### config.mk
export PLATFORM = ihp-sg13g2
export DESIGN_NAME = ahb_mtx_decoder_np
export DESIGN_NICKNAME = d
export VERILOG_FILES = /design/src/rtl/ahb_mtx_decoder_np.sv
export SDC_FILE = /design/constraint.sdc
export NUM_CORES = 1
export LEC_CHECK = 0
export ABC_AREA = 1
export BUFFER_PORTS_ARGS = -buffer_cell sg13g2_buf_2
export CORE_MARGIN = 20
export CORE_UTILIZATION = 33
export DETAILED_ROUTE_END_ITERATION = 10
export PLACE_DENSITY = 0.95
export SYNTH_ARGS = -nofsm -noshare
export SYNTH_HDL_FRONTEND = slang
export SYNTH_SLANG_ARGS = --single-unit
### constraint.sdc
create_clock -name HCLK -period 1.6 [get_ports HCLK]
set_clock_uncertainty 0.2 [all_clocks]
set_input_delay 0.24 -clock HCLK [delete_from_list [all_inputs] [get_ports HCLK]]
set_output_delay 0.24 -clock HCLK [all_outputs]
set_load 0.01 [all_outputs]
### src/rtl/ahb_mtx_decoder_np.sv
// AHB bus-matrix input-stage decoder with mask/base regions and a built-in error-responding default slave.
// Optional AHB_MTX_DECODER_REMAP_EN adds a remap input that swaps the regions of ports 0 and 1.
//
// Default-slave FSM:
//   state   | meaning
//   DS_IDLE | zero-wait OKAY, waiting for an unmapped NONSEQ/SEQ
//   DS_ERR1 | first ERROR cycle, HREADYOUT low
//   DS_ERR2 | second ERROR cycle, HREADYOUT high, unmapped_err pulse
module ahb_mtx_decoder_np #(
    parameter int NUM_PORTS = 4,
    parameter int DATA_W    = 32,
    parameter logic [NUM_PORTS*22-1:0] PORT_BASE = {22'h000000, 22'h080000, 22'h100000, 22'h140000},
    parameter logic [NUM_PORTS*22-1:0] PORT_MASK = {22'h380000, 22'h380000, 22'h3C0000, 22'h3C0000},
    parameter int PW        = $clog2(NUM_PORTS + 1)
) (
    input  logic                        HCLK,
    input  logic                        HRESETn,
    input  logic                        HREADYS,
    input  logic                        sel_dec,
    input  logic [21:0]                 decode_addr_dec,
    input  logic [1:0]                  trans_dec,
`ifdef AHB_MTX_DECODER_REMAP_EN
    input  logic                        remap,
`endif
    input  logic [NUM_PORTS-1:0]        active_dec_i,
    input  logic [NUM_PORTS-1:0]        readyout_dec_i,
    input  logic [2*NUM_PORTS-1:0]      resp_dec_i,
    input  logic [DATA_W*NUM_PORTS-1:0] rdata_dec_i,
    input  logic [DATA_W*NUM_PORTS-1:0] ruser_dec_i,
    output logic [NUM_PORTS-1:0]        sel_dec_o,
    output logic                        active_dec,
    output logic                        HREADYOUTS,
    output logic [1:0]                  HRESPS,
    output logic [DATA_W-1:0]           HRDATAS,
    output logic [DATA_W-1:0]           HRUSERS,
    output logic                        unmapped_err
);

    typedef enum logic [1:0] {
        DS_IDLE,
        DS_ERR1,
        DS_ERR2
    } ds_state_t;

    localparam logic [PW-1:0] DEF_PORT = PW'(NUM_PORTS);
    localparam int            P1       = (NUM_PORTS > 1) ? 1 : 0;

    logic [21:0]          region_base [NUM_PORTS];
    logic [21:0]          region_mask [NUM_PORTS];
    logic [NUM_PORTS-1:0] hit;
    logic [PW-1:0]        addr_port;
    logic [PW-1:0]        data_port;
    ds_state_t            ds_state;
    ds_state_t            ds_next;
    logic                 ds_take;
    logic                 ds_readyout;
    logic [1:0]           ds_resp;

    // Port 0 is the first (most significant) entry of the packed region parameters.
    for (genvar g = 0; g < NUM_PORTS; g++) begin : g_region
        assign region_base[g] = PORT_BASE[(NUM_PORTS-1-g)*22 +: 22];
        assign region_mask[g] = PORT_MASK[(NUM_PORTS-1-g)*22 +: 22];
    end

    always_comb begin : hit_calc
        int r;
        r   = 0;
        hit = '0;
        for (int i = 0; i < NUM_PORTS; i++) begin
`ifdef AHB_MTX_DECODER_REMAP_EN
            r = (remap && i == 0) ? P1 : ((remap && i == P1) ? 0 : i);
`else
            r = i;
`endif
            hit[i] = (decode_addr_dec & region_mask[r]) == region_base[r];
        end
    end

    // IDLE keeps the current data-phase port selected so the switch does not toggle needlessly.
    always_comb begin
        addr_port = DEF_PORT;
        for (int i = NUM_PORTS - 1; i >= 0; i--) begin
            if (hit[i]) addr_port = PW'(i);
        end
        if (trans_dec == 2'b00 && data_port != DEF_PORT) addr_port = data_port;
    end

    always_comb begin
        sel_dec_o  = '0;
        active_dec = 1'b1;
        for (int i = 0; i < NUM_PORTS; i++) begin
            if (addr_port == PW'(i)) begin
                sel_dec_o[i] = sel_dec;
                active_dec   = active_dec_i[i];
            end
        end
    end

    assign ds_take = HREADYS & sel_dec & (addr_port == DEF_PORT) & trans_dec[1];

    always_ff @(posedge HCLK or negedge HRESETn) begin
        if (!HRESETn) begin
            ds_state  <= DS_IDLE;
            data_port <= '0;
        end else begin
            ds_state <= ds_next;
            if (HREADYS) data_port <= addr_port;
        end
    end

    always_comb begin
        ds_next      = ds_state;
        ds_readyout  = 1'b1;
        ds_resp      = 2'b00;
        unmapped_err = 1'b0;
        case (ds_state)
            DS_IDLE: begin
                if (ds_take) ds_next = DS_ERR1;
            end
            DS_ERR1: begin
                ds_readyout = 1'b0;
                ds_resp     = 2'b01;
                ds_next     = DS_ERR2;
            end
            DS_ERR2: begin
                ds_resp      = 2'b01;
                unmapped_err = 1'b1;
                ds_next      = ds_take ? DS_ERR1 : DS_IDLE;
            end
            default: ds_next = DS_IDLE;
        endcase
    end

    // Codes above NUM_PORTS cannot be reached; leave them undefined.
    always_comb begin
        HREADYOUTS = 1'bx;
        HRESPS     = 'x;
        HRDATAS    = 'x;
        HRUSERS    = 'x;
        if (data_port == DEF_PORT) begin
            HREADYOUTS = ds_readyout;
            HRESPS     = ds_resp;
            HRDATAS    = '0;
            HRUSERS    = '0;
        end
        for (int i = 0; i < NUM_PORTS; i++) begin
            if (data_port == PW'(i)) begin
                HREADYOUTS = readyout_dec_i[i];
                HRESPS     = resp_dec_i[2*i +: 2];
                HRDATAS    = rdata_dec_i[DATA_W*i +: DATA_W];
                HRUSERS    = ruser_dec_i[DATA_W*i +: DATA_W];
            end
        end
    end

endmodule

==> summary.md, run 1 <==
• outcome: complete, no violations
• CTS buffer count: 3
• setup TNS: 0 ns
• cell at the root of the clock tree: buf_4
• complex-gate fraction of the synthesized area: 47.89%
• chip area from the yosys synthesis statistics: 3297 um^2
• initial cell density of the core: 35.00%
• Worst Path Arrival: 1.14 ns
• number of storage elements in the synthesis netlist: 5
• Via density: 5.921
• RSZ-0062 raised after global routing: true
• data required time of the worst path: 1.16 ns
• maximum root-to-sink buffer count: 2
• overall die height: 140.0 um
• WL final: 22530 um
• Post-Syn Area: 3302 um^2
• Crit. Startpoint: data_port[2]$_DFFE_PN0P_
• die footprint: 19610 um^2
• part of the cycle the worst path needs: 98.80%
• leakage: 236.0 nW
• setup slack of the most critical reg-to-reg path: 0.49 ns
• Row Count: 25
• highest-count cells in the layout ignoring fill and taps: 379 x buf_2, 131 x a22oi_1, 70 x nand2_1, 21 x buf_1, 14 x inv_1
• number of nets still failing antenna checks after routing: 0
• sequential cell area fraction in the yosys report: 7.429%
• Achievable Freq: 632.6 MHz
• clock transition at the registers of the reported paths: 0.03 ns
• overflow left after global routing: 0
• horizontal die dimension: 140.0 um
• Avg Inst Size Synth: 10.86 um^2
• worst reg-to-reg path cell count: 7
• routed via count: 4115
• YS warnings: 1
• IO Count: 373
• number of max-fanout violations in the final report: 0
• number of buffer cells added on primary ports: 354
• TritonCTS clock tree: done
• max-slew violation count: 0
• category of the most critical setup path: flip-flop to output port
• Clk Latency, worst-skew pair: 0.16 ns
• pin count of the biggest net entering global routing: 9
• global-route wire length before repair: 30280 um
• count of different cell masters after synthesis: 20
• Detailed Route Iter0 Violations: 396
• worst voltage drop across the vdd grid: 0.004464 V
• most common library cell in the layout ignoring fill and taps: buf_2
• class of the tightest hold or removal check: input pin to flip-flop
• RR Endpoint: data_port[0]$_DFFE_PN0P_
• critical path startpoint category: flip-flop
• category of the worst setup path capture point: output port
• DRC viols: 0
• worst slew margin relative to its limit: 94.18%
• number of nets produced by synthesis: 604
• shortest period the worst path allows: 1.581 ns
• number of violations of the max-capacitance limit: 0
• final weighted congestion in routability-driven placement: 0.6642
• half-perimeter wire length after placement: 19910 um
• First-pass DRT Iterations: 4
• transition time of the tightest slew-check pin: 0.1458 ns
• number of endpoints with negative hold slack in the final report: 0
• number of H-tree levels: 1
• Synth-to-Final Area Change: 105.9%
• Routed wire per std cell: 32.41 um
• WHS: 0.06907 ns
• GR Util All Layers: 14.26%
• Pwr Density: 180.4 nW/um^2
• initial antenna violation count: 0
• Setup-failing EPs final: 0
• Tapcells: 0
• Worst R2R Start: data_port[0]$_DFFE_PN0P_
• TritonCTS sink count: 5
• share of post-route cells with drive strength above 1: 61.29%
• number of global-route vias before repair: 3749
• Critical Path Fanout Max: 7
• area of the core region: 9435 um^2
• Final nets: 996
• share of synthesized cell area in and, or, nand and nor gates: 26.08%
• dominant combinational cell family by area after synthesis: compound AO/OA/AOI/OAI gates
• synthesized instance count: 304
• last element of the critical path: active_dec
• multiplexer area fraction after synthesis: 0%
• Antenna Diode Count: 0
• area share of xor/xnor cells in the synthesized design: 0%
==> what timing repair did <==
item / in CTS / in global routing
setup buffers: 6 / 9
hold buffers: 0 / 0
endpoints found under the hold margin: 0 / 0
resized for setup: 10 / 26
setup endpoints to repair: 68 / 67
cloned: 0 / 0
pin swaps: 2 / 5
==> cell families after synthesis <==
group,Yosys count
flops,5
compound gates,146
buf+inv,48
simple gates,105
==> per-layer routing <==
layer   share of wire, %  global-route usage [%]  vias to the layer above  routed length [um]
Metal5              0.24                       0                        -                  53
Metal4               7.1                  0.6207                        6                1609
Metal3                42                   21.20                      312                9505
Metal2                50                   37.34                     1846               11360
Metal1                 -                       -                     1951                   -
==> flip-flops by register name (all words and copies together) (netlist names) <==
name	flops
ds_state	2
data_port	3
==> worst max-delay path, cell delays in order, from the launching register on <==
cell	delay, ns
dfrbpq_2	0.24
inv_1	0.08
o21ai_1	0.10
nand2_1	0.08
nand2_2	0.06
nand2_2	0.09
nor3_2	0.14
nor2_1	0.07
nand2_1	0.05
buf_2	0.08
==> through the flow <==
step	area, um^2	util, %	power, W	setup slack [ns]	instances
2_1_floorplan	3302	-	0.0005773	0.3614	304
3_3_place_gp	6517	69.08	0.001046	0.1409	676
3_5_place_dp	6517	69.08	0.001073	0.1052	676
4_1_cts	6662	70.62	0.001192	0.003207	686
5_1_grt	6800	72.08	0.001295	-0.03094	695
6_report	6800	72.08	0.001227	0.01919	695
==> power by group <==
group	internal [W]	total, W	switching, W
Clock	0.0000701	0.000105	0.0000352
Sequential	0.000183	0.000195	0.0000115
Combinational	0.000481	0.000927	0.000446
==> area by class of cell <==
class | count | area [um^2]
fill | 463 | 2635
sequential | 5 | 250.4
multi-input combinational | 251 | 2457
timing repair buffer | 416 | 3923
inverter | 19 | 121.6
clock inverter | 1 | 5.443
clock buffer | 3 | 43.55
==> how the worst min path moves through the flow <==
stage | startpoint | end | slack [ns] | depth (start not counted)
6_report | sel_dec | ds_state[0]$_DFFE_PN0P_ | 0.07 | 3
5_1_grt | sel_dec | ds_state[0]$_DFFE_PN0P_ | 0.08 | 3
4_1_cts | sel_dec | ds_state[0]$_DFFE_PN0P_ | 0.06 | 3
3_5_place_dp | ds_state[1]$_DFFE_PN0P_ | ds_state[1]$_DFFE_PN0P_ | 0.06 | 1
3_3_place_gp | ds_state[1]$_DFFE_PN0P_ | ds_state[1]$_DFFE_PN0P_ | 0.06 | 1
2_1_floorplan | ds_state[1]$_DFFE_PN0P_ | ds_state[1]$_DFFE_PN0P_ | 0.04 | 1
==> synth_stat cells (all sizes together) <==
cell	count	area, um^2
a21o	3	38.10
a21oi	5	50.80
a221oi	1	14.52
a22oi	131	1421
buf	29	500.8
dfrbpq	5	244.9
inv	19	112.5
nand2	77	577.0
nand3	6	54.43
nor2	10	97.98
nor2b	1	9.072
nor3	11	121.6
o21ai	6	54.43
No activity file was read; power rests on OpenSTA's default activity.
==> inputs of run 2 (changes only) <==
--- a/config.mk
+++ b/config.mk
@@ -11,6 +11,7 @@
 export CORE_UTILIZATION = 33
 export DETAILED_ROUTE_END_ITERATION = 10
 export PLACE_DENSITY = 0.95
+export SETUP_SLACK_MARGIN = 0.3
 export SYNTH_ARGS = -nofsm -noshare
 export SYNTH_HDL_FRONTEND = slang
 export SYNTH_SLANG_ARGS = --single-unit
==> summary.md, run 2 (synthesis gave the netlist of run 1 again) <==
• TritonCTS sink count: 5
• number of violations of the max-capacitance limit: 0
• number of nets still failing antenna checks after routing: 0
• Critical Path Fanout Max: 8
• Final Core Density: 83.25%
• DRC viols: 0
• class of the tightest hold or removal check: input pin to flip-flop
• leakage: 207.0 nW
• initial cell density of the core: 35.00%
• number of max-fanout violations in the final report: 0
• number of global-route vias before repair: 4202
• switching pwr: 0.0006006 W
• most common library cell in the layout ignoring fill and taps: buf_2
• half-perimeter wire length after placement: 19910 um
• horizontal die dimension: 140.0 um
• pin count of the biggest net entering global routing: 9
• filler cell count: 350
• placed cells: 676
• clock network fraction of design power: 7.9%
• transition time of the tightest slew-check pin: 0.1973 ns
• worst voltage drop across the vdd grid: 0.003923 V
• Final nets: 1042
• Via density: 6.588
• final worst slack: -0.1116 ns
• area of the core region: 9435 um^2
• WL final: 26980 um
• critical path startpoint category: flip-flop
• global-route wire length before repair: 34800 um
• Worst Path Arrival: 1.27 ns
• Antenna Diode Count: 0
• part of the cycle the worst path needs: 107.0%
• category of the worst setup path capture point: output port
• number of endpoints with negative hold slack in the final report: 0
• die footprint: 19610 um^2
• number of H-tree levels: 1
• maximum root-to-sink buffer count: 2
• Setup-failing EPs final: 61
• Achievable Freq: 584.2 MHz
• TritonCTS clock tree: done
• Tapcells: 0
• WHS: 0.07139 ns
• share of post-route cells with drive strength above 1: 61.94%
• Row Count: 25
• Synth-to-Final Area Change: 137.9%
• final weighted congestion in routability-driven placement: 0.6642
• First-pass DRT Iterations: 5
• worst slew margin relative to its limit: 92.13%
• global routing usage on Metal4: 1.790%
• Metal3 global-route usage: 22.97%
• Routed wire per std cell: 36.41 um
• Largest register FFs: 3
• register with the highest flop count: data_port
• peak-usage layer in the global routing report: Metal2
• Detailed Route Iter0 Violations: 700
• shortest period the worst path allows: 1.712 ns
• Int Power: 0.0008883 W
• switching power as a share of total power: 40.33%
• relative contribution of sequential cells to total power: 13.1%
• setup TNS: -1.916 ns
• highest-count cells in the layout ignoring fill and taps: 375 x buf_2, 131 x a22oi_1, 67 x nand2_1, 44 x buf_1, 23 x buf_8
• top flop regs: data_port x3, ds_state x2
• hold-fix buffers at CTS: 0
• overall power consumption: 0.001489 W
• IO Count: 373
• overflow left after global routing: 0
• data required time of the worst path: 1.16 ns
• initial antenna violation count: 0
• failing checks: setup timing
• overall die height: 140.0 um
• routed via count: 4882
• cell at the root of the clock tree: buf_4
• outcome: finished, violations left
• Pwr Density: 189.6 nW/um^2
• GR Metal2 Demand/Resource: 43.95%
• number of buffer cells added on primary ports: 354
• clock transition at the registers of the reported paths: 0.04 ns
• category of the most critical setup path: flip-flop to output port
• GR Util All Layers: 16.45%
• Clk Latency, worst-skew pair: 0.17 ns
• Logic pwr share: 79.0%
• final non-filler cell total: 741
• RSZ-0062 raised after global routing: true
• max-slew violation count: 0
• CTS buffer count: 3
[run 2: cell types whose count changed in the layout (fill, tap and decap cells not counted), moves of 4 or more]
cell	delta
buf_8	+12
nor3_1	-4
buf_1	+23
nor3_2	+4
buf_16	+12
buf_2	-4
[run 2: power by group through the flow]
stage                     clock network (W)  logic, W  registers (W)
after floorplan                           0  0.000387       0.000191
after global routing               0.000126   0.00123       0.000196
final                              0.000118   0.00118       0.000196
after detailed placement                  0  0.000880       0.000193
after global placement                    0  0.000854       0.000192
after CTS                          0.000105   0.00102       0.000193
[run 2: worst paths after layout]
check | start | endpoint | slack (ns) | depth (start not counted)
worst min register to register | ds_state[1]$_DFFE_PN0P_ | ds_state[1]$_DFFE_PN0P_ | 0.10 | 1
worst max-delay path | data_port[0]$_DFFE_PN0P_ | HRUSERS[30] | -0.11 | 9
worst max register to register | data_port[0]$_DFFE_PN0P_ | data_port[0]$_DFFE_PN0P_ | -0.05 | 15
worst min-delay path | sel_dec | ds_state[0]$_DFFE_PN0P_ | 0.07 | 3
max in group asynchronous | HRESETn | ds_state[1]$_DFFE_PN0P_ | 1.08 | 1
min in group asynchronous | HRESETn | data_port[0]$_DFFE_PN0P_ | 0.09 | 1
[run 2: critical path, cell delays in order (launching register included)]
cell,delay [ns]
dfrbpq_2,0.23
nor2_2,0.14
inv_2,0.08
nor2_2,0.11
buf_8,0.11
buf_16,0.07
buf_16,0.07
a22oi_1,0.10
nand2_1,0.09
buf_2,0.11
[run 2: area by class of cell]
| class | count | area [um^2] | area share (%) |
|---|---|---|---|
| Clock buffer | 3 | 43.55 | 0.5544 |
| Clock inverter | 1 | 5.443 | 0.06930 |
| Inverter | 19 | 123.4 | 1.571 |
| Multi-Input combinational cell | 251 | 2508 | 31.92 |
| Sequential cell | 5 | 250.4 | 3.188 |
| Timing Repair Buffer | 462 | 4924 | 62.69 |
[run 2: layer usage]
metal / vias up / wire length [um]
Metal2: 2261 / 12800
Metal3: 551 / 10800
Metal5: - / 78
Metal4: 24 / 3301
Metal1: 2046 / -
[run 2: what timing repair did]
action                     in CTS  in global routing
pin swaps                      33                 25
setup buffers                  51                 10
gates resized for setup        80                 35
setup endpoints to repair      72                 75
[run 2: metrics by stage]
stage               worst slack, ns  cell area, um^2
floorplan                    0.3614             3302
global placement             0.1409             6517
detailed placement           0.1052             6517
CTS                         0.04541             7528
global route                -0.1496             7855
finish                      -0.1116             7855
==> inputs of run 3 (changes only) <==
--- a/config.mk
+++ b/config.mk
@@ -7,7 +7,7 @@
 export LEC_CHECK = 0
 export ABC_AREA = 1
 export BUFFER_PORTS_ARGS = -buffer_cell sg13g2_buf_2
-export CORE_MARGIN = 20
+export CORE_MARGIN = 25
 export CORE_UTILIZATION = 33
 export DETAILED_ROUTE_END_ITERATION = 10
 export PLACE_DENSITY = 0.95
==> constraint.sdc (replaced) <==
create_clock -name HCLK -period 2.17 [get_ports HCLK]
set_clock_uncertainty 0.2 [all_clocks]
set_input_delay 0.3255 -clock HCLK [delete_from_list [all_inputs] [get_ports HCLK]]
set_output_delay 0.3255 -clock HCLK [all_outputs]
set_load 0.01 [all_outputs]
==> summary.md, run 3 (synthesis gave the netlist of run 1 again) <==
• outcome: complete, no violations
• filler cell count: 522
• Largest register FFs: 3
• number of max-fanout violations in the final report: 0
• Row Count: 26
• number of nets still failing antenna checks after routing: 0
• cell at the root of the clock tree: buf_4
• Pwr Density: 132.6 nW/um^2
• TritonCTS sink count: 5
• pin count of the biggest net entering global routing: 9
• setup TNS: 0 ns
• data required time of the worst path: 1.64 ns
• GR Util All Layers: 13.41%
• shortest period the worst path allows: 1.777 ns
• detailed-routing wirelength on Metal2: 11720 um
• Final Core Density: 67.15%
• share of post-route cells with drive strength above 1: 58.18%
• number of violations of the max-capacitance limit: 0
• CTS buffer count: 3
• First-pass DRT Iterations: 5
• number of H-tree levels: 1
• Storage cell area: 248.6 um^2
• combined area of the multi-input logic cells: 2444 um^2
• max-slew violation count: 0
• DR WL Metal4: 1377 um
• part of the cycle the worst path needs: 81.87%
• top flop regs: data_port x3, ds_state x2
• worst voltage drop across the vdd grid: 0.003040 V
• Tapcells: 0
• Clk Latency, worst-skew pair: 0.16 ns
• most common library cell in the layout ignoring fill and taps: buf_2
• Setup-failing EPs final: 0
• routed via count: 4125
• clock transition at the registers of the reported paths: 0.03 ns
• Routed wire per std cell: 34.68 um
• horizontal die dimension: 150.0 um
• Via density: 5.970
• DRC viols: 0
• Detailed Route Iter0 Violations: 469
• WL final: 23960 um
• half-perimeter wire length after placement: 21930 um
• Achievable Freq: 562.9 MHz
• number of buffer cells added on primary ports: 354
• IO Count: 373
• final weighted congestion in routability-driven placement: 0.7225
• category of the worst setup path capture point: output port
• highest-count cells in the layout ignoring fill and taps: 372 x buf_2, 131 x a22oi_1, 72 x nand2_1, 36 x buf_1, 15 x inv_1
• Antenna Diode Count: 0
• Synth-to-Final Area Change: 98.57%
• number of global-route vias before repair: 3763
• die footprint: 22510 um^2
• transition time of the tightest slew-check pin: 0.1634 ns
• register with the highest flop count: data_port
• Metal3 Routed Length: 10840 um
• category of the most critical setup path: flip-flop to output port
• RSZ-0062 raised after global routing: false
• worst slew margin relative to its limit: 93.48%
• overflow left after global routing: 0
• initial cell density of the core: 33.82%
• Critical Path Fanout Max: 8
• area of the core region: 9765 um^2
• highest metal layer with signal wires: Metal5
• TritonCTS clock tree: done
• maximum root-to-sink buffer count: 2
• leakage: 261.3 nW
• initial antenna violation count: 0
• number of endpoints with negative hold slack in the final report: 0
• Worst Path Arrival: 1.25 ns
• overall die height: 150.0 um
• class of the tightest hold or removal check: flip-flop to flip-flop
• Final nets: 992
• critical path startpoint category: flip-flop
• global-route wire length before repair: 31720 um
run 3: changes by cell type in the layout (fill, tap and decap cells not counted), sizes merged:
cell / delta
buf: -50
run 3: path summary, 6_finish.rpt:
check / from / to / depth (start not counted) / slack, ns
setup / recovery: data_port[0]$_DFFE_PN0P_ / HRUSERS[25] / 8 / 0.39
hold / removal: ds_state[1]$_DFFE_PN0P_ / ds_state[1]$_DFFE_PN0P_ / 1 / 0.07
setup reg to reg: data_port[0]$_DFFE_PN0P_ / data_port[0]$_DFFE_PN0P_ / 7 / 1.08
hold reg to reg: ds_state[1]$_DFFE_PN0P_ / ds_state[1]$_DFFE_PN0P_ / 1 / 0.07
max in group asynchronous: HRESETn / data_port[0]$_DFFE_PN0P_ / 1 / 1.57
min in group asynchronous: HRESETn / data_port[1]$_DFFE_PN0P_ / 1 / 0.18
run 3: layout make-up:
class,count,area share [%]
Timing Repair Buffer,412,56.47
Multi-Input combinational cell,251,37.27
Sequential cell,5,3.791
Inverter,19,1.716
Clock buffer,3,0.6641
Clock inverter,1,0.08301
run 3: metrics by stage:
| step | hold WS (ns) | setup slack, ns | area (um^2) | std cells | power, W |
|---|---|---|---|---|---|
| floorplan | 0.03646 | 0.7819 | 3302 | 304 | 0.0004256 |
| global route | 0.09525 | 0.3070 | 6557 | 691 | 0.0009246 |
| detailed placement | 0.05998 | 0.4273 | 6436 | 683 | 0.0007767 |
| finish | 0.06802 | 0.3934 | 6557 | 691 | 0.0008693 |
| CTS | 0.07802 | 0.3074 | 6516 | 691 | 0.0008554 |
| global placement | 0.05620 | 0.4673 | 6436 | 683 | 0.0007528 |
run 3: critical path, stage by stage, from the launching register on:
cell      delay, ns
dfrbpq_1       0.24
nor2_2         0.10
inv_1          0.07
nor2_2         0.13
buf_2          0.17
buf_2          0.15
a22oi_1        0.09
nand2_1        0.05
buf_2          0.10
run 3: power breakdown:
group | switching, W | internal (W)
clock | 0.0000246 | 0.0000517
sequential | 0.00000799 | 0.000134
combinational | 0.000326 | 0.000324
total | 0.000359 | 0.000510
run 3: timing repair:
action                     CTS  global route
pin swaps                    2             2
setup endpoints to repair   25            54
setup buffers                4             0
hold buffers                 0             0
gates resized for setup      1            19
run 3: routing by layer:
layer	GRT usage (%)	vias up
Metal5	0	-
Metal2	34.44	1907
Metal4	0.1876	6
Metal3	20.59	264
Metal1	-	1948
